This design was run with a modified .lib file in place of the original IHP SG13G2 PDK's. Gate delays, capacitances and power were changed (see the excerpt below), so these are not the results of the original IHP SG13G2. The PDK's .lef, .gds and wire RC files are unchanged.

==> src/rtl/frame_pingpong_sched_if.sv <==
// rtl/frame_pingpong_sched_if.sv - camera/reshaper/RAM signal bundle for the ping-pong frame scheduler
interface frame_pingpong_sched_if #(
  parameter int ADDR_W = 20
);
  logic              cam_frame_done;
  logic              cam_bank;
  logic [ADDR_W-1:0] cam_base;
  logic              rs_ena;
  logic [ADDR_W-1:0] rs_rd_addr;
  logic [ADDR_W-1:0] mem_rd_addr;
  logic              rs_wr_en;
  logic              busy;
  logic              frame_out;
  logic              frame_drop;
  logic [15:0]       frames_done;
  logic              err_timeout;

  modport master (
    output cam_frame_done, rs_rd_addr, rs_wr_en,
    input  cam_bank, cam_base, rs_ena, mem_rd_addr, busy,
           frame_out, frame_drop, frames_done, err_timeout
  );

  modport slave (
    input  cam_frame_done, rs_rd_addr, rs_wr_en,
    output cam_bank, cam_base, rs_ena, mem_rd_addr, busy,
           frame_out, frame_drop, frames_done, err_timeout
  );
endinterface

==> src/rtl/frame_pingpong_sched.sv <==
// rtl/frame_pingpong_sched.sv - ping-pong bank scheduler: camera handoff, reshaper start, beat counting, watchdog
module frame_pingpong_sched #(
  parameter int ADDR_W      = 20,
  parameter int FRAME_WORDS = 76800,
  parameter int OUT_WORDS   = 230400,
  parameter int ENA_LEN     = 6,
  parameter int TIMEOUT     = 65535
) (
  input logic                    clk,
  input logic                    rstn,
  frame_pingpong_sched_if.slave  bus
);
  localparam logic [2:0] S_IDLE  = 3'd0;
  localparam logic [2:0] S_START = 3'd1;
  localparam logic [2:0] S_RUN   = 3'd2;
  localparam logic [2:0] S_DONE  = 3'd3;
  localparam logic [2:0] S_ABORT = 3'd4;

  localparam int BEAT_W = ($clog2(OUT_WORDS) > 0) ? $clog2(OUT_WORDS) : 1;
  localparam int WD_W   = $clog2(TIMEOUT + 1);
  localparam int ENA_W  = $clog2(ENA_LEN + 1);
  localparam logic [ADDR_W-1:0] BANK1_BASE = ADDR_W'(FRAME_WORDS);

  logic [2:0]        state;
  logic [1:0]        full;
  logic [1:0]        full_next;
  logic              cam_bank;
  logic              rs_bank;
  logic [BEAT_W-1:0] beat_cnt;
  logic [WD_W-1:0]   wd_cnt;
  logic [ENA_W-1:0]  ena_cnt;
  logic [15:0]       frames_done;
  logic              frame_drop;
  logic              err_timeout;
  logic              releasing;
  logic              accept;

  // A bank being released this cycle counts as free, so a handoff racing DONE/ABORT is kept.
  assign releasing = (state == S_DONE) || (state == S_ABORT);
  assign accept    = !full[~cam_bank] || (releasing && (rs_bank == ~cam_bank));

  always_comb begin
    full_next = full;
    if (releasing)
      full_next[rs_bank] = 1'b0;
    if (bus.cam_frame_done && accept)
      full_next[cam_bank] = 1'b1;
  end

  always_ff @(posedge clk or negedge rstn) begin
    if (!rstn) begin
      state       <= S_IDLE;
      full        <= '0;
      cam_bank    <= 1'b0;
      rs_bank     <= 1'b0;
      beat_cnt    <= '0;
      wd_cnt      <= '0;
      ena_cnt     <= '0;
      frames_done <= '0;
      frame_drop  <= 1'b0;
      err_timeout <= 1'b0;
    end else begin
      full       <= full_next;
      frame_drop <= bus.cam_frame_done && !accept;
      if (bus.cam_frame_done && accept)
        cam_bank <= ~cam_bank;

      case (state)
        S_IDLE: begin
          if (|full) begin
            rs_bank  <= full[1];
            beat_cnt <= '0;
            wd_cnt   <= '0;
            ena_cnt  <= '0;
            state    <= S_START;
          end
        end
        S_START: begin
          if (bus.rs_wr_en)
            beat_cnt <= beat_cnt + BEAT_W'(1);
          wd_cnt  <= '0;
          ena_cnt <= ena_cnt + ENA_W'(1);
          if (ena_cnt == ENA_W'(ENA_LEN - 1))
            state <= S_RUN;
        end
        S_RUN: begin
          if (bus.rs_wr_en) begin
            beat_cnt <= beat_cnt + BEAT_W'(1);
            wd_cnt   <= '0;
            if (beat_cnt == BEAT_W'(OUT_WORDS - 1))
              state <= S_DONE;
          end else if (wd_cnt == WD_W'(TIMEOUT)) begin
            state <= S_ABORT;
          end else begin
            wd_cnt <= wd_cnt + WD_W'(1);
          end
        end
        S_DONE: begin
          frames_done <= frames_done + 16'd1;
          state       <= S_IDLE;
        end
        S_ABORT: begin
          err_timeout <= 1'b1;
          state       <= S_IDLE;
        end
        default: state <= S_IDLE;
      endcase
    end
  end

  assign bus.cam_bank    = cam_bank;
  assign bus.cam_base    = cam_bank ? BANK1_BASE : '0;
  assign bus.mem_rd_addr = bus.rs_rd_addr + (rs_bank ? BANK1_BASE : '0);
  assign bus.rs_ena      = (state == S_START);
  assign bus.busy        = (state != S_IDLE);
  assign bus.frame_out   = (state == S_DONE);
  assign bus.frame_drop  = frame_drop;
  assign bus.frames_done = frames_done;
  assign bus.err_timeout = err_timeout;
endmodule

==> src/flat_wrapper.sv <==
// flat-port wrapper written by rule: the top's interface ports become plain ports
module frame_pingpong_sched_flat 
#(
  parameter int ADDR_W      = 20,
  parameter int FRAME_WORDS = 76800,
  parameter int OUT_WORDS   = 230400,
  parameter int ENA_LEN     = 6,
  parameter int TIMEOUT     = 65535
)
  (clk, rstn, bus_cam_frame_done, bus_rs_rd_addr, bus_rs_wr_en, bus_cam_bank, bus_cam_base, bus_rs_ena, bus_mem_rd_addr, bus_busy, bus_frame_out, bus_frame_drop, bus_frames_done, bus_err_timeout);
  frame_pingpong_sched_if #(.ADDR_W(ADDR_W)) bus_i ();
  input logic clk;
  input logic rstn;
  input wire logic [$bits(bus_i.cam_frame_done)-1:0] bus_cam_frame_done;
  input wire logic [$bits(bus_i.rs_rd_addr)-1:0] bus_rs_rd_addr;
  input wire logic [$bits(bus_i.rs_wr_en)-1:0] bus_rs_wr_en;
  output wire logic [$bits(bus_i.cam_bank)-1:0] bus_cam_bank;
  output wire logic [$bits(bus_i.cam_base)-1:0] bus_cam_base;
  output wire logic [$bits(bus_i.rs_ena)-1:0] bus_rs_ena;
  output wire logic [$bits(bus_i.mem_rd_addr)-1:0] bus_mem_rd_addr;
  output wire logic [$bits(bus_i.busy)-1:0] bus_busy;
  output wire logic [$bits(bus_i.frame_out)-1:0] bus_frame_out;
  output wire logic [$bits(bus_i.frame_drop)-1:0] bus_frame_drop;
  output wire logic [$bits(bus_i.frames_done)-1:0] bus_frames_done;
  output wire logic [$bits(bus_i.err_timeout)-1:0] bus_err_timeout;
  assign bus_i.cam_frame_done = bus_cam_frame_done;
  assign bus_i.rs_rd_addr = bus_rs_rd_addr;
  assign bus_i.rs_wr_en = bus_rs_wr_en;
  assign bus_cam_bank = bus_i.cam_bank;
  assign bus_cam_base = bus_i.cam_base;
  assign bus_rs_ena = bus_i.rs_ena;
  assign bus_mem_rd_addr = bus_i.mem_rd_addr;
  assign bus_busy = bus_i.busy;
  assign bus_frame_out = bus_i.frame_out;
  assign bus_frame_drop = bus_i.frame_drop;
  assign bus_frames_done = bus_i.frames_done;
  assign bus_err_timeout = bus_i.err_timeout;
  frame_pingpong_sched #(.ADDR_W(ADDR_W), .FRAME_WORDS(FRAME_WORDS), .OUT_WORDS(OUT_WORDS), .ENA_LEN(ENA_LEN), .TIMEOUT(TIMEOUT)) u_core (.clk(clk), .rstn(rstn), .bus(bus_i));
endmodule
==> config.mk <==
export PLATFORM = ihp-sg13g2
export DESIGN_NAME = frame_pingpong_sched_flat
export DESIGN_NICKNAME = d
export VERILOG_FILES = /design/src/rtl/frame_pingpong_sched_if.sv /design/src/rtl/frame_pingpong_sched.sv /design/src/flat_wrapper.sv
export SDC_FILE = /design/constraint.sdc
export NUM_CORES = 1
export LEC_CHECK = 0
export BUFFER_PORTS_ARGS = -buffer_cell sg13g2_buf_2
export CAP_MARGIN = 0
export CORE_ASPECT_RATIO = 0.8
export CORE_MARGIN = 17
export CORE_UTILIZATION = 30
export DETAILED_ROUTE_END_ITERATION = 10
export LIB_FILES = /design/modified/sg13g2_stdcell_typ_1p20V_25C.lib
export PLACE_DENSITY = 0.5
export SLEW_MARGIN = 10
export SYNTH_ARGS = -nofsm -noshare
export SYNTH_HDL_FRONTEND = slang
export SYNTH_SLANG_ARGS = --single-unit
==> constraint.sdc <==
create_clock -name clk -period 3.1 [get_ports clk]
set_clock_uncertainty 0.1 [all_clocks]
set_input_delay 0.465 -clock clk [delete_from_list [all_inputs] [get_ports clk]]
set_output_delay 0.465 -clock clk [all_outputs]
set_load 0.05 [all_outputs]
==> ihp-sg13g2_excerpts/config.mk <==
# Excerpt of ihp-sg13g2/config.mk
# A value set with ?= is a default, which the design's own settings replace.
export DONT_USE_CELLS += \
sg13g2_lgcp_1 \
sg13g2_sighold \
sg13g2_slgcp_1 \
sg13g2_dfrbp_2
export IO_PLACER_V ?= Metal2
export IO_PLACER_H ?= Metal3
export CORE_MARGIN ?= 17.5
export PLACE_DENSITY ?= 0.65
export MIN_ROUTING_LAYER    ?= Metal2
export MAX_ROUTING_LAYER    ?= Metal5
==> ihp-sg13g2_excerpts/tech.lef <==
# Excerpt of ihp-sg13g2/lef/sg13g2_tech.lef
LAYER Metal1
  TYPE ROUTING ;
  DIRECTION HORIZONTAL ;
  PITCH 0.42 ;
  WIDTH 0.16 ;
END Metal1
LAYER Metal2
  TYPE ROUTING ;
  DIRECTION VERTICAL ;
  PITCH 0.48 ;
  WIDTH 0.20 ;
END Metal2
LAYER Metal3
  TYPE ROUTING ;
  DIRECTION HORIZONTAL ;
  PITCH 0.42 ;
  WIDTH 0.20 ;
END Metal3
LAYER Metal4
  TYPE ROUTING ;
  DIRECTION VERTICAL ;
  PITCH 0.48 ;
  WIDTH 0.20 ;
END Metal4
LAYER Metal5
  TYPE ROUTING ;
  DIRECTION HORIZONTAL ;
  PITCH 0.42 ;
  WIDTH 0.20 ;
END Metal5
# Excerpt of ihp-sg13g2/lef/sg13g2_stdcell.lef
SITE CoreSite
  CLASS CORE ;
  SIZE 0.48 BY 3.78 ;
END CoreSite
==> ihp-sg13g2_excerpts/setRC.tcl <==
# Excerpt of ihp-sg13g2/setRC.tcl
# kohm/um and pF/um, for estimates until the routed wires are extracted.
set_layer_rc -layer Metal2 -resistance 2.53519E-03 -capacitance 1.69121E-04
set_layer_rc -layer Metal3 -resistance 1.54329E-03 -capacitance 1.82832E-04
set_layer_rc -layer Metal4 -resistance 6.31424E-04 -capacitance 1.66454E-04
set_layer_rc -layer Metal5 -resistance 6.84051E-04 -capacitance 8.57431E-05
set_wire_rc -signal -resistance 2.07259E-03 -capacitance 1.73072E-04
set_wire_rc -clock -resistance 2.48603E-03 -capacitance 1.44812E-04
==> ihp-sg13g2_excerpts/modified/cells.lib <==
/* modified .lib: these are not the original PDK's values */
/* Excerpt of the modified library that the flow read. It holds, for a selection of cell families,
   the type with the most total area after synthesis of the first run. It also covers part of the
   worst setup path after synthesis of the first run. Delay tables are given for some arcs of that
   path, cut to the rows and columns near its slews and loads. Further tables are examples, with
   their first few index points only. Everything else is left out. */
/* /design/modified/sg13g2_stdcell_typ_1p20V_25C.lib (modified) */
library (sg13g2_stdcell_typ_1p20V_25C) {
  delay_model : table_lookup;
  capacitive_load_unit (1,pf);
  leakage_power_unit : "1pW";
  time_unit : "1ns";
  voltage_unit : "1V";
  input_threshold_pct_fall : 50;
  input_threshold_pct_rise : 50;
  nom_voltage : 1.2;
  output_threshold_pct_fall : 50;
  output_threshold_pct_rise : 50;
  slew_lower_threshold_pct_fall : 20;
  slew_lower_threshold_pct_rise : 20;
  slew_upper_threshold_pct_fall : 80;
  slew_upper_threshold_pct_rise : 80;
  power_lut_template (POWER_7x7ds1) {
    variable_1 : input_transition_time;
    variable_2 : total_output_net_capacitance;
  }
  lu_table_template (TIMING_DELAY_7x7ds1) {
    variable_1 : input_net_transition;
    variable_2 : total_output_net_capacitance;
  }
  power_lut_template (passive_POWER_7x1ds1) {
    variable_1 : input_transition_time;
  }
  cell (sg13g2_a21oi_1) {
    area : 9.072;
    cell_leakage_power : 212.927;
    pin (Y) {
      direction : "output";
      function : "!((A1*A2)+B1)";
      max_capacitance : 0.3;
      timing () {
        related_pin : "A2";
        timing_sense : negative_unate;
        timing_type : combinational;
        cell_fall (TIMING_DELAY_7x7ds1) {
          index_1 ("0.174, 0.3294");
          index_2 ("0.001, 0.0234");
          values ( \
            "0.128953, 0.293171", \
            "0.166078, 0.368372" \
          );
        }
      }
    }
    pin (A1) {
      direction : "input";
      capacitance : 0.00406879;
    }
    pin (A2) {
      direction : "input";
      capacitance : 0.00411681;
    }
    pin (B1) {
      direction : "input";
      capacitance : 0.00388569;
    }
  }
  cell (sg13g2_and4_1) {
    area : 14.5152;
    cell_leakage_power : 173.176;
    pin (X) {
      direction : "output";
      function : "(A*B*C*D)";
      max_capacitance : 0.3;
      timing () {
        related_pin : "A";
        timing_sense : positive_unate;
        timing_type : combinational;
        cell_rise (TIMING_DELAY_7x7ds1) {
          index_1 ("0.0186, 0.0966, 0.174");
          index_2 ("0.001, 0.0234");
          values ( \
            "0.102405, 0.176985", \
            "0.129474, 0.204672", \
            "0.151583, 0.227605" \
          );
        }
      }
    }
    pin (A) {
      direction : "input";
      capacitance : 0.00334138;
    }
    pin (B) {
      direction : "input";
      capacitance : 0.00351906;
    }
    pin (C) {
      direction : "input";
      capacitance : 0.00351258;
    }
    pin (D) {
      direction : "input";
      capacitance : 0.0035238;
    }
  }
  cell (sg13g2_buf_1) {
    area : 7.2576;
    cell_leakage_power : 250.42;
    pin (X) {
      direction : "output";
      function : "A";
      max_capacitance : 0.3;
      timing () {
        related_pin : "A";
        timing_sense : positive_unate;
        timing_type : combinational;
        cell_rise (TIMING_DELAY_7x7ds1) {
          index_1 ("0.0186, 0.0966, 0.174");
          index_2 ("0.001, 0.0234, 0.039");
          values ( \
            "0.0487069, 0.113009, 0.155713", \
            "0.0813148, 0.146243, 0.189017", \
            "0.101712, 0.167363, 0.210056" \
          );
        }
      }
    }
    pin (A) {
      direction : "input";
      capacitance : 0.00307821;
    }
  }
  cell (sg13g2_dfrbpq_1) {
    area : 48.9888;
    cell_leakage_power : 929.139;
    pin (Q) {
      direction : "output";
      function : "IQ";
      max_capacitance : 0.3;
      timing () {
        related_pin : "CLK";
        timing_sense : non_unate;
        timing_type : rising_edge;
        cell_rise (TIMING_DELAY_7x7ds1) {
          index_1 ("0.0186, 0.0966, 0.174");
          index_2 ("0.001, 0.0234, 0.039");
          values ( \
            "0.134428, 0.190538, 0.22779", \
            "0.166739, 0.223344, 0.260695", \
            "0.188815, 0.245315, 0.282657" \
          );
        }
      }
    }
    pin (CLK) {
      direction : "input";
      capacitance : 0.00321283;
      internal_power () {
        rise_power (passive_POWER_7x1ds1) {
          index_1 ("0.0186, 0.0966");
          values ( \
            "0.0104945, 0.0101275" \
          );
        }
      }
    }
    pin (D) {
      direction : "input";
      capacitance : 0.00164676;
    }
    pin (RESET_B) {
      direction : "input";
      capacitance : 0.00590053;
    }
    ff (IQ,IQN) {
      clear : "RESET_B'";
      clocked_on : "CLK";
      next_state : "D";
    }
  }
  cell (sg13g2_inv_1) {
    area : 5.4432;
    cell_leakage_power : 80.6441;
    pin (Y) {
      direction : "output";
      function : "!(A)";
      max_capacitance : 0.3;
      timing () {
        related_pin : "A";
        timing_sense : negative_unate;
        timing_type : combinational;
        cell_rise (TIMING_DELAY_7x7ds1) {
          index_1 ("0.0186, 0.0966, 0.174");
          index_2 ("0.001, 0.0234");
          values ( \
            "0.0304358, 0.125647", \
            "0.0589534, 0.188521", \
            "0.0731998, 0.238324" \
          );
        }
      }
    }
    pin (A) {
      direction : "input";
      capacitance : 0.0040431;
    }
  }
  cell (sg13g2_mux2_1) {
    area : 18.144;
    cell_leakage_power : 275.9;
    pin (X) {
      direction : "output";
      function : "(!S*A0)+(S*A1)";
      max_capacitance : 0.3;
      timing () {
        related_pin : "A0";
        timing_sense : positive_unate;
        timing_type : combinational;
        cell_rise (TIMING_DELAY_7x7ds1) {
          index_1 ("0.0186, 0.0966, 0.174");
          index_2 ("0.001, 0.0234");
          values ( \
            "0.0847611, 0.160528", \
            "0.122863, 0.198986", \
            "0.14879, 0.225872" \
          );
        }
      }
    }
    pin (A0) {
      direction : "input";
      capacitance : 0.00425424;
    }
    pin (A1) {
      direction : "input";
      capacitance : 0.00441345;
    }
    pin (S) {
      direction : "input";
      capacitance : 0.00772697;
    }
  }
  cell (sg13g2_nand2_1) {
    area : 7.2576;
    cell_leakage_power : 134.055;
    pin (Y) {
      direction : "output";
      function : "!(A*B)";
      max_capacitance : 0.3;
      internal_power () {
        related_pin : "B";
        rise_power (POWER_7x7ds1) {
          index_1 ("0.0186, 0.0966");
          index_2 ("0.001, 0.0234");
          values ( \
            "0.00251278, 0.00270283", \
            "0.00231626, 0.00252747" \
          );
        }
      }
    }
    pin (A) {
      direction : "input";
      capacitance : 0.0041846;
    }
    pin (B) {
      direction : "input";
      capacitance : 0.00431827;
    }
  }
  cell (sg13g2_nand4_1) {
    area : 10.8864;
    pin (Y) {
      direction : "output";
      function : "!(A*B*C*D)";
      max_capacitance : 0.3;
      timing () {
        related_pin : "D";
        timing_sense : negative_unate;
        timing_type : combinational;
        cell_rise (TIMING_DELAY_7x7ds1) {
          index_1 ("0.0186, 0.0966");
          index_2 ("0.001, 0.0234");
          values ( \
            "0.0283667, 0.0830963", \
            "0.0560902, 0.119484" \
          );
        }
      }
    }
    pin (A) {
      direction : "input";
      capacitance : 0.00416299;
    }
    pin (B) {
      direction : "input";
      capacitance : 0.00436499;
    }
    pin (C) {
      direction : "input";
      capacitance : 0.00439215;
    }
    pin (D) {
      direction : "input";
      capacitance : 0.00434904;
    }
  }
  cell (sg13g2_nor2_1) {
    area : 7.2576;
    cell_leakage_power : 135.995;
    pin (Y) {
      direction : "output";
      function : "!(A+B)";
      max_capacitance : 0.3;
      timing () {
        related_pin : "A";
        timing_sense : negative_unate;
        timing_type : combinational;
        cell_rise (TIMING_DELAY_7x7ds1) {
          index_1 ("0.0186, 0.0966");
          index_2 ("0.001, 0.0234");
          values ( \
            "0.060405, 0.249", \
            "0.0944793, 0.293818" \
          );
        }
      }
    }
    pin (A) {
      direction : "input";
      capacitance : 0.00316231;
    }
    pin (B) {
      direction : "input";
      capacitance : 0.00303582;
    }
  }
  cell (sg13g2_o21ai_1) {
    area : 9.072;
    cell_leakage_power : 310.268;
    pin (Y) {
      direction : "output";
      function : "!((A1+A2)*B1)";
      max_capacitance : 0.3;
      timing () {
        related_pin : "A1";
        timing_sense : negative_unate;
        timing_type : combinational;
        cell_rise (TIMING_DELAY_7x7ds1) {
          index_1 ("0.0186, 0.0966");
          index_2 ("0.001, 0.0234");
          values ( \
            "0.0761993, 0.254935", \
            "0.108697, 0.291876" \
          );
        }
      }
    }
    pin (A1) {
      direction : "input";
      capacitance : 0.00455159;
    }
    pin (A2) {
      direction : "input";
      capacitance : 0.00450981;
    }
    pin (B1) {
      direction : "input";
      capacitance : 0.004333;
    }
  }
  cell (sg13g2_or2_1) {
    area : 9.072;
    cell_leakage_power : 206.811;
    pin (X) {
      direction : "output";
      function : "(A+B)";
      max_capacitance : 0.3;
      timing () {
        related_pin : "B";
        timing_sense : positive_unate;
        timing_type : combinational;
        cell_fall (TIMING_DELAY_7x7ds1) {
          index_1 ("0.0966, 0.174");
          index_2 ("0.001, 0.0234");
          values ( \
            "0.128595, 0.200147", \
            "0.153303, 0.226506" \
          );
        }
      }
    }
    pin (A) {
      direction : "input";
      capacitance : 0.00249344;
    }
    pin (B) {
      direction : "input";
      capacitance : 0.00232009;
    }
  }
  cell (sg13g2_tielo) {
    area : 7.2576;
    cell_leakage_power : 125.53;
    pin (L_LO) {
      direction : "output";
      function : "0";
    }
  }
  cell (sg13g2_xnor2_1) {
    area : 14.5152;
    cell_leakage_power : 410.958;
    pin (Y) {
      direction : "output";
      function : "!(A^B)";
      max_capacitance : 0.3;
      timing () {
        related_pin : "B";
        timing_sense : non_unate;
        timing_type : combinational;
        cell_rise (TIMING_DELAY_7x7ds1) {
          index_1 ("0.0186, 0.0966");
          index_2 ("0.039, 0.0648");
          values ( \
            "0.272935, 0.423046", \
            "0.309601, 0.459831" \
          );
        }
      }
      internal_power () {
        related_pin : "B";
        rise_power (POWER_7x7ds1) {
          index_1 ("0.0186, 0.0966");
          index_2 ("0.001, 0.0234, 0.039");
          values ( \
            "0.00882967, 0.00879298, 0.00859265", \
            "0.00845539, 0.00863038, 0.00858786" \
          );
        }
      }
    }
    pin (A) {
      direction : "input";
      capacitance : 0.00590288;
    }
    pin (B) {
      direction : "input";
      capacitance : 0.00534273;
    }
  }
}
# results with the modified .lib
* Yosys cells after proc, flatten, opt, wreduce, memory -nomap -nowiden *
Index checks and enable logic that the tools add are counted.

operators by class
  bitwise operators = 4
  $lt $le $gt $ge = 5
  mux-type cells = 25
  $add $sub $neg = 5
  multiply operators = 0
  div/mod/pow operators = 0
  equal/unequal tests = 14
  reductions and logical operators = 21
  shift-type cells = 0

operator list
  kind                                                                          count
  16-bit 2-to-1 mux                                                             3
  16-bit one-hot mux with 3 select lines                                        1
  18-bit 2-to-1 mux                                                             2
  18-bit one-hot mux with 2 select lines                                        1
  17-bit 2-to-1 mux                                                             2
  16-bit by 1-bit adder with 16-bit output, second input constant               2
  20-bit adder                                                                  1
  18-bit by 1-bit adder with 18-bit output, second input constant               1
  18-bit equality test, second input constant                                   1
  3-bit 2-to-1 mux                                                              6
  16-bit equality test, second input constant                                   1
  3-bit one-hot mux with 3 select lines                                         1
  3-bit by 2-bit equality test with 1-bit output, second input constant         2
  3-bit equality test, second input constant                                    2
  1-bit by 2-bit less-than comparator with 1-bit output, second input constant  3
  2-bit by 1-bit inequality test with 1-bit output, second input constant       3
  3-bit by 2-bit inequality test with 1-bit output, second input constant       2
  3-bit one-hot mux with 2 select lines                                         1
  3-bit AND reduction                                                           2
  3-bit nonzero test                                                            2
  1-bit logical AND                                                             5
  1-bit 2-to-1 mux                                                              4
  2-bit 2-to-1 mux                                                              2
  2-bit AND reduction                                                           2
  16 further kinds                                                              22

storage, ports and cells
  bits in latches = 0
  memories = 0
  logic and storage cells = 84
  output and inout port bits = 62
  ROM bits = 0
  register bits after elaboration = 62
  bits in writable memories = 0
  bits of input ports = 24

* Logic depth before layout (Yosys ltp) *
Gate-level depths: netlist of the first run.

  depth in word-level cells = 9
  mapped depth = 6

* Worst setup path after synthesis of the first run *
OpenSTA, ideal clock, no wires.

  kind = input port to output port
  from = input port bus_rs_rd_addr[11]
  to = output port bus_mem_rd_addr[19]
  arrival = 1366 ps
  stages on the path = 5
  setup slack = 1169 ps
  data required time = 2535 ps
  path buffers = 0
  path through = o21ai_1 a21oi_1 or2_1 nand4_1 xnor2_1

on the way
  cells in the longest elaborated chain, start to end = 1

RTL lines
  item                RTL line                     RTL
  start: declaration  flat_wrapper.sv:15           input wire logic [$bits(bus_i.rs_rd_addr)-1:0] bus_rs_rd_addr;
  20-bit adder        frame_pingpong_sched.sv:113  assign bus.mem_rd_addr = bus.rs_rd_addr + (rs_bank ? BANK1_BASE : '0);
  end: declaration    flat_wrapper.sv:20           output wire logic [$bits(bus_i.mem_rd_addr)-1:0] bus_mem_rd_addr;

No other way between the ends.

* Worst setup path after layout of the first run *
  from = register u_core.state[0]
  to = output port bus_frame_out

on the way
  cells in the longest elaborated chain, start to end = 1

RTL lines
  item                                            RTL line                     RTL
  start: declaration                              frame_pingpong_sched.sv:24   logic [2:0] state;
  start signal: assignment                        frame_pingpong_sched.sv:52   state <= S_IDLE;
  start signal: assignment                        frame_pingpong_sched.sv:75   state <= S_START;
  start signal: assignment                        frame_pingpong_sched.sv:84   state <= S_RUN;
  3-bit by 2-bit equality test with 1-bit output  frame_pingpong_sched.sv:116  assign bus.frame_out = (state == S_DONE);
  end: declaration                                flat_wrapper.sv:22           output wire logic [$bits(bus_i.frame_out)-1:0] bus_frame_out;

No other way between the ends.

* Use of the excerpt's cells after synthesis of the first run *
cells by type
  cell                           count  area (um^2)
  dfrbpq_1                       62     3037.3
  xnor2_1                        20     290.3
  nand2_1                        35     254.0
  buf_1                          34     246.8
  a21oi_1                        22     199.6
  o21ai_1                        22     199.6
  nor2_1                         26     188.7
  nand4_1                        16     174.2
  inv_1                          25     136.1
  mux2_1                         7      127.0
  and4_1                         7      101.6
  or2_1                          3      27.2
  tielo                          1      7.3
  types not in the excerpt (20)  102    1115.6
  total                          382    6105.2

* Worst setup path after synthesis of the first run, arc by arc *
OpenSTA, ideal clock, no wires.

launch
  kind = input port to output port
  input arrival = 0.4650 ns

arcs
  cell     pins   transitions  input slew (ns)  fanout  output load (pF)  arc delay (ns)
  o21ai_1  A1->Y  fall->rise   0.0000           3       0.0132            0.1649
  a21oi_1  A2->Y  rise->fall   0.1858           2       0.0052            0.1633
  or2_1    B->X   fall->fall   0.0984           3       0.0125            0.1658
  nand4_1  D->Y   fall->rise   0.0614           1       0.0054            0.0552
  xnor2_1  B->Y   rise->rise   0.0500           1       0.0500            0.3517

end of the path
  arrival = 1.3659 ns
  data required time = 2.5350 ns
  setup slack = 1.1691 ns

# results with the modified .lib
==> flow_metrics.py, run 1 <==
metrics = {
    "synth": {
        "synthCells": 382,
        "ys.flop_type": "dfrbpq_1",
        "synth_warnings": 1,
        "synth_seq_cells": 62,
        "netlist_area_sq_um": 6110,
        "syn_avg_cell_area_sq_um": 16.0,
        "yosysSeqAreaShare_pct": 49.7,
        "ys_types": 33,
    },
    "sta": {
        "tightest_slew_ps": 520,
        "hold_violations": 0,
        "drv_fanout": 1,
        "fin_hold_ws_ps": 155,
        "worst_slack_ps": 928,
        "slew_violations": 0,
        "fin_crit_sh_pct": 70.1,
        "tns_ps": 0,
        "relSlewSlack_pct": 79.3,
        "setup_viol": 0,
        "rsz0062_at_grt": "no",
        "timing.fmax_mhz": 460,
        "fin_crit_ps": 2170,
    },
    "clocking": {
        "cts_sinks": 62,
        "cts_root_buffer": "buf_8",
        "post_cts_resize_count": 0,
        "numCtsBuffers": 17,
        "clk_latency_ps": 330,
        "cts.clk_slew.worst_paths_ps": 30,
        "cts_hold_buf": 0,
        "htreeDepth": 4,
        "cts_buffer_depth": 2,
        "cts_tree": "built",
        "post-cts-setup-buffers": 0,
    },
    "setup_path": {
        "critical_path_class": "reg -> out",
        "critPathMaxFanout": 6,
        "rr_startpoint": "u_core.state[0]",
        "r2r_cells": 7,
        "start_kind": "flip-flop",
        "r2r-end": "u_core.beat_cnt[15]",
        "worstPathArrival_ps": 1610,
        "cp-end-kind": "output port",
        "regToRegSetupSlack_ps": 1190,
        "required_ps": 2530,
    },
    "global_routing": {
        "overflow": 0,
        "grt_antenna_before_repair": 0,
        "grt_usage_pct": 4.80,
        "grt_start_max_net_pins": 17,
        "grt_pass1_wl_microns": 17300,
        "grt_pass1_vias": 2781,
    },
    "floorplanning": {
        "io_pins": 86,
        "rows": 33,
        "core_area_sq_um": 19800,
        "start_util_pct": 30.8,
        "die_h_microns": 162,
        "die_width_microns": 193,
        "dieArea_sq_um": 31300,
        "n_tap_cell": 0,
    },
    "layout": {
        "design_area_sq_um": 7300,
        "layout.nets": 472,
        "finalCoreUtilization_pct": 36.8,
        "finalNonFillerCells": 448,
        "area_delta_synth_final_pct": 19.5,
        "antenna_cells": 0,
        "ff_latch_area_sq_um": 3040,
        "fill_cells": 1261,
        "drive_gt1_share_pct": 17.2,
        "multi_input_area_sq_um": 2650,
    },
    "hold_path": {
        "hold_end": "u_core.bus.frames_done[15]",
        "min_path_cells": 1,
        "hold_class": "reg -> reg",
        "hold_start": "u_core.bus.frames_done[15]",
    },
    "route": {
        "dr.pass1.iters": 4,
        "drcViolationCount": 0,
        "via_count": 2666,
        "first_iter_violations": 113,
        "via_per_inst": 5.95,
        "ant_nets": 0,
        "drt-total-wl_microns": 10700,
        "wirelength_metal2_microns": 5920,
        "avgRoutedWirePerCell_microns": 23.9,
        "dr_wl_metal3_microns": 4670,
        "dr_wl_metal4_microns": 110,
    },
    "power": {
        "total_power_mw": 3.54,
        "ir_drop_mv": 4.64,
        "powerDensity_nw_per_um2": 484,
        "power.leakage_nw": 1770,
    },
    "outcome": {
        "violations": "fanout limit",
        "status": "finished, violations left",
    },
    "place": {
        "postPlaceCellArea_sq_um": 6530,
        "portBuffers": 49,
        "gp_congestion": 0.460,
        "dp_cells": 429,
        "dp_hpwl_microns": 8050,
        "pre_cts_ws_ps": 1100,
    },
    "run": {
        "drv_cap": 0,
    },
}
==> cell usage after synthesis, types with 4 or more instances <==
library cell,n,area [sq um]
dfrbpq_1,62,3040
nand2_1,35,254
buf_1,34,247
nor2_1,26,189
inv_1,25,136
nand3_1,24,218
a21oi_1,22,200
o21ai_1,22,200
xnor2_1,20,290
nand4_1,16,174
nand2b_1,14,127
xor2_1,14,203
a22oi_1,8,86.8
and2_1,8,72.6
and4_1,7,102
mux2_1,7,127
nor3_1,5,45.4
a21o_1,4,50.8
nor2b_1,4,36.3
nor3_2,4,65.3
==> cell families (layout without fill, tap and decap cells) <==
group / after synthesis / count (layout) / share of synthesized area, %
DFF: 62 / 62 / 49.7
other: 1 / 16 / 0.119
AOI/OAI and AO/OA: 57 / 57 / 9.03
xor gates and xnor gates: 34 / 34 / 8.08
and+or+nand+nor: 159 / 159 / 24.2
buffers and inverters: 62 / 113 / 6.72
muxes: 7 / 7 / 2.08
==> worst max-delay path: stages (launching register included) <==
cell      delay [ps]
dfrbpq_1         210
buf_1            170
buf_1            180
inv_1            160
nor2_1           330
buf_2            230
==> state kept, by name, indices dropped and copies added (netlist names) <==
| name | flops |
|---|---|
| u_core.bus.err_timeout | 1 |
| u_core.rs_bank | 1 |
| u_core.bus.cam_bank | 1 |
| u_core.bus.frame_drop | 1 |
| u_core.beat_cnt | 18 |
| u_core.ena_cnt | 3 |
| u_core.full | 2 |
| u_core.wd_cnt | 16 |
| u_core.state | 3 |
| u_core.bus.frames_done | 16 |
==> area by class of cell <==
class | count | share of cell area [%]
Clock buffer | 19 | 10.5
Multi-Input combinational cell | 257 | 36.3
Sequential cell | 62 | 41.6
Tie cell | 16 | 1.59
Inverter | 25 | 1.86
Timing Repair Buffer | 69 | 8.08
==> metal layers <==
| layer | GRT usage, % | part of all wire (%) | vias to the layer above |
|---|---|---|---|
| Metal4 | 0.141 | 1.0 | 0 |
| Metal2 | 11.7 | 55 | 1205 |
| Metal5 | 0 | 0 | - |
| Metal3 | 7.78 | 44 | 22 |
| Metal1 | - | - | 1439 |
==> where the power goes <==
part,switching [mW],internal [mW]
registers,0.0967,1.18
logic,0.562,0.314
clock network,0.353,1.03
==> cells in the final DEF (no fill, tap or decap) <==
master	instances
and3_2	1
and3_1	3
nor2b_1	4
nor2b_2	1
a22oi_1	8
xnor2_1	20
inv_1	25
buf_1	20
tielo	16
buf_2	51
and4_1	7
buf_16	16
or2_1	3
mux2_1	7
nor2_2	1
a221oi_1	1
a21oi_1	22
a21o_1	4
nor3_2	4
o21ai_1	22
dfrbpq_1	62
nand3_1	24
nor3_1	5
buf_8	1
nor2_1	26
nand2b_1	14
xor2_1	14
nand3b_1	2
nand4_1	16
and2_1	8
nor4_2	1
nand2_1	35
nand2_2	1
or3_1	2
nor4_1	1
==> worst max path at each step <==
stage	startpoint	end	cells past startpoint
3_3_place_gp	bus_rs_rd_addr[11]	bus_mem_rd_addr[19]	7
2_1_floorplan	bus_rs_rd_addr[11]	bus_mem_rd_addr[19]	5
4_1_cts	u_core.state[0]	bus_frame_out	5
5_1_grt	u_core.state[0]	bus_frame_out	5
3_5_place_dp	bus_rs_rd_addr[10]	bus_mem_rd_addr[18]	7
6_report	u_core.state[0]	bus_frame_out	5
No activity file was read; power rests on OpenSTA's default activity.
==> run 2, diff against run 1 <==
==> constraint.sdc (replaced) <==
create_clock -name clk -period 2.2 [get_ports clk]
set_clock_uncertainty 0.1 [all_clocks]
set_input_delay 0.33 -clock clk [delete_from_list [all_inputs] [get_ports clk]]
set_output_delay 0.33 -clock clk [all_outputs]
set_load 0.05 [all_outputs]
# results with the modified .lib
==> run 2 against run 1 <==
Compared with the run above:
- the run still ends with fanout limit unresolved
- cell count increased by 2.0%
- clock-buffer cell count unchanged
- non-clock buffer count up 9
- clock power increased by 41%
- critical path depth is 1 lower
- via count fell by 0.15%
- routed wire length grew 0.58%
- die area is the same
- core utilization up 0.36 points
==> flow_metrics.py, run 2 (same netlist as run 1, synthesis figures left out) <==
metrics = {
    "floorplanning": {
        "dieArea_sq_um": 31300,
        "rows": 33,
        "die_h_microns": 162,
        "start_util_pct": 30.8,
        "io_pins": 86,
        "die_width_microns": 193,
        "core_area_sq_um": 19800,
        "n_tap_cell": 0,
    },
    "layout": {
        "antenna_cells": 0,
        "finalNonFillerCells": 457,
        "multi_input_area_sq_um": 2650,
        "area_delta_synth_final_pct": 20.7,
        "final_cell_mix": "dfrbpq_1, buf_2, nand2_1",
        "finalCoreUtilization_pct": 37.2,
        "drive_gt1_share_pct": 17.5,
        "ff_latch_area_sq_um": 3040,
        "regMostFlops": "u_core.beat_cnt",
        "layout_commonest_cell": "dfrbpq_1",
        "fill_cells": 1250,
        "layout.nets": 481,
        "largest_register_ffs": 18,
        "reg_top3": "u_core.beat_cnt: 18 flops, u_core.bus.frames_done: 16 flops, u_core.wd_cnt: 16 flops",
    },
    "sta": {
        "rsz0062_at_grt": "no",
        "relSlewSlack_pct": 79.2,
        "timing.fmax_mhz": 530,
        "drv_fanout": 1,
        "tightest_slew_ps": 522,
        "tns_ps": 0,
        "hold_violations": 0,
        "slew_violations": 0,
        "setup_viol": 0,
        "worst_slack_ps": 313,
        "fin_crit_ps": 1890,
        "fin_crit_sh_pct": 85.8,
    },
    "power": {
        "total_power_mw": 4.99,
        "ir_drop_mv": 6.52,
        "powerDensity_nw_per_um2": 678,
        "power.leakage_nw": 1760,
    },
    "route": {
        "dr_wl_metal4_microns": 132,
        "first_iter_violations": 123,
        "dr_wl_metal3_microns": 4580,
        "via_count": 2662,
        "drcViolationCount": 0,
        "avgRoutedWirePerCell_microns": 23.5,
        "via_per_inst": 5.82,
        "dr.pass1.iters": 4,
        "drt-total-wl_microns": 10800,
        "ant_nets": 0,
        "wirelength_metal2_microns": 6050,
    },
    "clocking": {
        "cts_tree": "built",
        "post-cts-setup-buffers": 0,
        "cts.clk_slew.worst_paths_ps": 30,
        "cts_root_buffer": "buf_8",
        "clk_latency_ps": 330,
        "htreeDepth": 4,
        "post_cts_resize_count": 0,
        "cts_hold_buf": 0,
        "cts_sinks": 62,
        "numCtsBuffers": 17,
        "cts_buffer_depth": 2,
    },
    "setup_path": {
        "r2r-end": "u_core.beat_cnt[15]",
        "critical_path_class": "reg -> out",
        "regToRegSetupSlack_ps": 470,
        "critPathMaxFanout": 8,
        "path_buf_inv": 3,
        "cp_slowest_cell": "nor2_1",
        "endpoint": "bus_frame_out",
        "cp_cell_sequence": "buf_2 -> inv_1 -> nor2_1 -> buf_2",
        "path_common_cell": "buf_2",
        "start_kind": "flip-flop",
        "required_ps": 1770,
        "r2r_cells": 6,
        "slowest_delay_ps": 340,
        "cp-end-kind": "output port",
        "path_depth": 4,
        "worstPathArrival_ps": 1460,
        "rr_startpoint": "u_core.state[0]",
        "startpoint": "u_core.state[0]",
        "path_delay_family": "buffers and inverters",
    },
    "place": {
        "dp_hpwl_microns": 8220,
        "dp_cells": 438,
        "gp_congestion": 0.460,
        "portBuffers": 49,
        "pre_cts_ws_ps": 466,
    },
    "hold_path": {
        "hold_class": "in -> reg",
        "min_path_cells": 3,
    },
    "global_routing": {
        "overflow": 0,
        "grt_pass1_vias": 2783,
        "grt_antenna_before_repair": 0,
        "grt_start_max_net_pins": 17,
        "grt_usage_pct": 4.76,
        "grt_pass1_wl_microns": 17100,
    },
    "run": {
        "drv_cap": 0,
    },
    "outcome": {
        "violations": "fanout limit",
        "status": "finished, violations left",
    },
}
==> run 2: layout make-up <==
cell class / instances / share of cell area, %
Clock buffer: 19 / 10.4
Tie cell: 16 / 1.58
Inverter: 25 / 1.85
Sequential cell: 62 / 41.2
Multi-Input combinational cell: 257 / 36.0
Timing Repair Buffer: 78 / 8.96
==> run 2: metal layers <==
metal	global-route usage, %	vias to the layer above	share of wire [%]
Metal2	11.5	1179	56
Metal5	0	-	0
Metal4	0.0282	0	1.2
Metal3	7.88	27	43
Metal1	-	1456	-
==> run 2: power breakdown <==
group | internal, mW | switching (mW)
sequential | 1.66 | 0.139
clock | 1.45 | 0.492
combinational | 0.454 | 0.795
total | 3.56 | 1.43
==> run 2: tightest hold or removal path, cell delays in order <==
cell     delay, ps
buf_2           80
nand2_1         30
o21ai_1         60
==> run 2: how the worst min path moves through the flow <==
stage | end | slack [ps] | startpoint
2_1_floorplan | u_core.beat_cnt[5] | 160 | u_core.beat_cnt[5]
3_3_place_gp | u_core.bus.frames_done[15] | 150 | u_core.bus.frames_done[15]
3_5_place_dp | u_core.bus.frames_done[15] | 160 | u_core.bus.frames_done[15]
4_1_cts | u_core.full[0] | 90 | bus_cam_frame_done
5_1_grt | u_core.wd_cnt[13] | 100 | rstn
6_report | u_core.full[0] | 100 | bus_cam_frame_done
==> run 2: stage by stage <==
| step | hold slack (ps) | instance area, sq um |
|---|---|---|
| after floorplan | 163 | 6210 |
| after global placement | 145 | 6600 |
| after detailed placement | 156 | 6600 |
| after CTS | 87.1 | 7370 |
| after global routing | 99.9 | 7370 |
| final | 104 | 7370 |
==> run 3, diff against run 2 <==
--- a/config.mk
+++ b/config.mk
@@ -5,14 +5,16 @@
 export SDC_FILE = /design/constraint.sdc
 export NUM_CORES = 1
 export LEC_CHECK = 0
+export ABC_AREA = 1
 export BUFFER_PORTS_ARGS = -buffer_cell sg13g2_buf_2
 export CAP_MARGIN = 0
 export CORE_ASPECT_RATIO = 0.8
 export CORE_MARGIN = 17
 export CORE_UTILIZATION = 30
+export CTS_CLUSTER_DIAMETER = 30
 export DETAILED_ROUTE_END_ITERATION = 10
 export LIB_FILES = /design/modified/sg13g2_stdcell_typ_1p20V_25C.lib
-export PLACE_DENSITY = 0.5
+export PLACE_DENSITY = 0.51
 export SLEW_MARGIN = 10
 export SYNTH_ARGS = -nofsm -noshare
 export SYNTH_HDL_FRONTEND = slang
# results with the modified .lib
==> run 3 against run 2 <==
Compared with the run above:
- register-to-register slack got worse by 270 ps
- the run still ends with fanout limit unresolved
- worst setup slack lost 220 ps
- flip-flop and latch count unchanged
- first-iteration DRC count is 30% lower
- global-route usage down 0.11 points
- largest power group unchanged
==> flow_metrics.py, run 3 <==
metrics = {
    "layout": {
        "regMostFlops": "u_core.beat_cnt",
        "final_cell_mix": "dfrbpq_1, nand2_1, nand3_1, buf_2, inv_1",
        "largest_register_ffs": 18,
        "fill_cells": 1268,
        "antenna_cells": 0,
        "reg_top3": "u_core.beat_cnt: 18 flops, u_core.bus.frames_done: 16 flops, u_core.wd_cnt: 16 flops",
        "layout_commonest_cell": "dfrbpq_1",
        "drive_gt1_share_pct": 19.4,
        "layout.nets": 514,
        "area_delta_synth_final_pct": 22.2,
        "design_area_sq_um": 7390,
        "finalNonFillerCells": 490,
    },
    "synth": {
        "netlist_area_sq_um": 6050,
        "yosysSeqAreaShare_pct": 50.2,
        "synth_top_area_share_pct": 50.2,
        "ys.flop_type": "dfrbpq_1",
        "synthCells": 409,
        "synth_top_cell_by_area": "dfrbpq_1",
        "synth_seq_cells": 62,
        "synth_warnings": 1,
        "ys_types": 30,
        "syn_avg_cell_area_sq_um": 14.8,
        "synth_most_common_cell": "dfrbpq_1",
        "synthTopCellsByArea": "dfrbpq_1, nand3_1, nand2_1, inv_1, buf_1",
        "synth_common_cells": "dfrbpq_1, nand2_1, nand3_1",
    },
    "place": {
        "postPlaceCellArea_sq_um": 6550,
        "dp_cells": 466,
        "gp_congestion": 0.481,
        "dp_hpwl_microns": 7940,
        "pre_cts_ws_ps": 99.0,
        "portBuffers": 49,
    },
    "sta": {
        "relSlewSlack_pct": 84.1,
        "fin_hold_ws_ps": 67.9,
        "fin_crit_sh_pct": 95.7,
        "fin_crit_ps": 2110,
        "hold_violations": 0,
        "setup_viol": 0,
        "slew_violations": 0,
        "worst_slack_ps": 93.9,
        "rsz0062_at_grt": "yes",
        "drv_fanout": 1,
        "tightest_slew_ps": 398,
        "timing.fmax_mhz": 475,
    },
    "route": {
        "avgRoutedWirePerCell_microns": 21.4,
        "dr.pass1.iters": 4,
        "via_per_inst": 5.62,
        "first_iter_violations": 86,
        "drcViolationCount": 0,
        "drt-total-wl_microns": 10500,
        "via_count": 2753,
        "ant_nets": 0,
    },
    "power": {
        "p_int_mw": 3.58,
        "power.net_switching_mw": 1.56,
        "switching_share_pct": 30.4,
        "powerDensity_nw_per_um2": 696,
        "total_power_mw": 5.14,
        "power.leakage_nw": 1750,
        "ir_drop_mv": 16.2,
        "combPwrFrac_pct": 28.0,
        "seqPwrFrac_pct": 34.4,
        "pwr-share-clk_pct": 37.7,
    },
    "outcome": {
        "violations": "fanout limit",
        "status": "finished, violations left",
    },
    "floorplanning": {
        "start_util_pct": 30.6,
        "rows": 33,
        "core_area_sq_um": 19800,
        "die_h_microns": 161,
        "dieArea_sq_um": 31000,
        "io_pins": 86,
        "n_tap_cell": 0,
        "die_width_microns": 193,
    },
    "clocking": {
        "cts_sinks": 62,
        "cts_buffer_depth": 2,
        "numCtsBuffers": 17,
        "cts.clk_slew.worst_paths_ps": 30,
        "htreeDepth": 4,
        "cts_root_buffer": "buf_8",
        "cts_tree": "built",
        "clk_latency_ps": 330,
        "cts_hold_buf": 0,
    },
    "setup_path": {
        "critPathMaxFanout": 3,
        "path_buf_inv": 2,
        "path_delay_family": "compound AO/OA/AOI/OAI gates",
        "critical_path_class": "reg -> out",
        "regToRegSetupSlack_ps": 200,
        "cp-end-kind": "output port",
        "rr_startpoint": "u_core.state[2]",
        "r2r-end": "u_core.bus.frames_done[13]",
        "required_ps": 1770,
        "start_kind": "flip-flop",
        "cp_cell_sequence": "inv_4 -> a21oi_2 -> a22oi_1 -> nor2b_1 -> nand3_1 -> o21ai_1 -> a21oi_1 -> nor2b_2 -> buf_8",
        "cp_slowest_cell": "dfrbpq_2",
        "slowest_delay_ps": 170,
        "worstPathArrival_ps": 1680,
        "r2r_cells": 13,
    },
    "global_routing": {
        "grt_usage_pct": 4.65,
        "overflow": 0,
        "grt_antenna_before_repair": 0,
        "grt_pass1_vias": 2838,
        "grt_start_max_net_pins": 17,
        "grt_pass1_wl_microns": 16700,
    },
    "run": {
        "drv_cap": 0,
    },
    "hold_path": {
        "hold_class": "in -> async",
    },
}
## run 3: cell type report
type	instances	area, sq um	share of cell area, %
sequential	62	3040	41.1
multi-input combinational	260	2460	33.3
clock buffer	19	767	10.4
timing repair buffer	82	717	9.70
inverter	51	292	3.95
tie	16	116	1.57
## run 3: what timing repair did
item / CTS / global route
setup buffers: 0 / 5
pin swaps: 2 / 4
resized for setup: 2 / 6
setup endpoints to repair: 2 / 7
## run 3: routing by layer
layer / up-vias / GRT usage, % / wire length [microns]
Metal3: 23 / 8.36 / 5080
Metal1: 1507 / - / -
Metal4: 0 / 0.0283 / 75
Metal5: - / 0 / 0
Metal2: 1223 / 10.4 / 5310
## run 3: how the worst max path moves through the flow
stage,startpoint,end,cells after the start
final,u_core.rs_bank,bus_mem_rd_addr[18],9
after global routing,u_core.rs_bank,bus_mem_rd_addr[18],9
after CTS,u_core.rs_bank,bus_mem_rd_addr[18],8
after detailed placement,bus_rs_rd_addr[10],bus_mem_rd_addr[18],10
after global placement,bus_rs_rd_addr[10],bus_mem_rd_addr[18],10
after floorplan,bus_rs_rd_addr[10],bus_mem_rd_addr[19],8
## run 3: logic make-up (layout without fill, tap and decap cells)
group                  count (synthesis)  in the layout  share of synthesized area (%)
AO/OA/AOI/OAI                         40             40                           6.18
XOR/XNOR                              21             21                           5.04
buffers and inverters                 86            152                           9.24
flip-flops                            62             62                           50.2
multiplexers                           1              1                          0.300
other                                  1             16                          0.120
AND/OR/NAND/NOR                      198            198                           28.9
## run 3: power groups by stage
stage	Combinational, mW	Sequential, mW	Clock (mW)
6_report	1.44	1.77	1.94
5_1_grt	1.55	1.79	2.01
4_1_cts	1.43	1.77	1.96
3_5_place_dp	1.42	1.78	0
3_3_place_gp	1.41	1.77	0
2_1_floorplan	0.962	1.86	0
## run 3: through the flow
stage,setup TNS (ps),utilization [%]
final,0,37.4
after floorplan,0,-
after global placement,0,33.2
after global routing,-103,37.4
after detailed placement,0,33.2
after CTS,0,37.1
## run 3: worst register-to-register path, stage delays in order, from the launching register on
cell	delay, ps
dfrbpq_1	200
inv_4	70
nand3_1	170
inv_2	130
nand2_2	80
nor2b_2	130
nand2_2	70
nor2b_2	130
nand2_2	70
nor2b_2	140
nand3_1	160
nor2b_2	180
nand3_1	130
nor2b_1	140
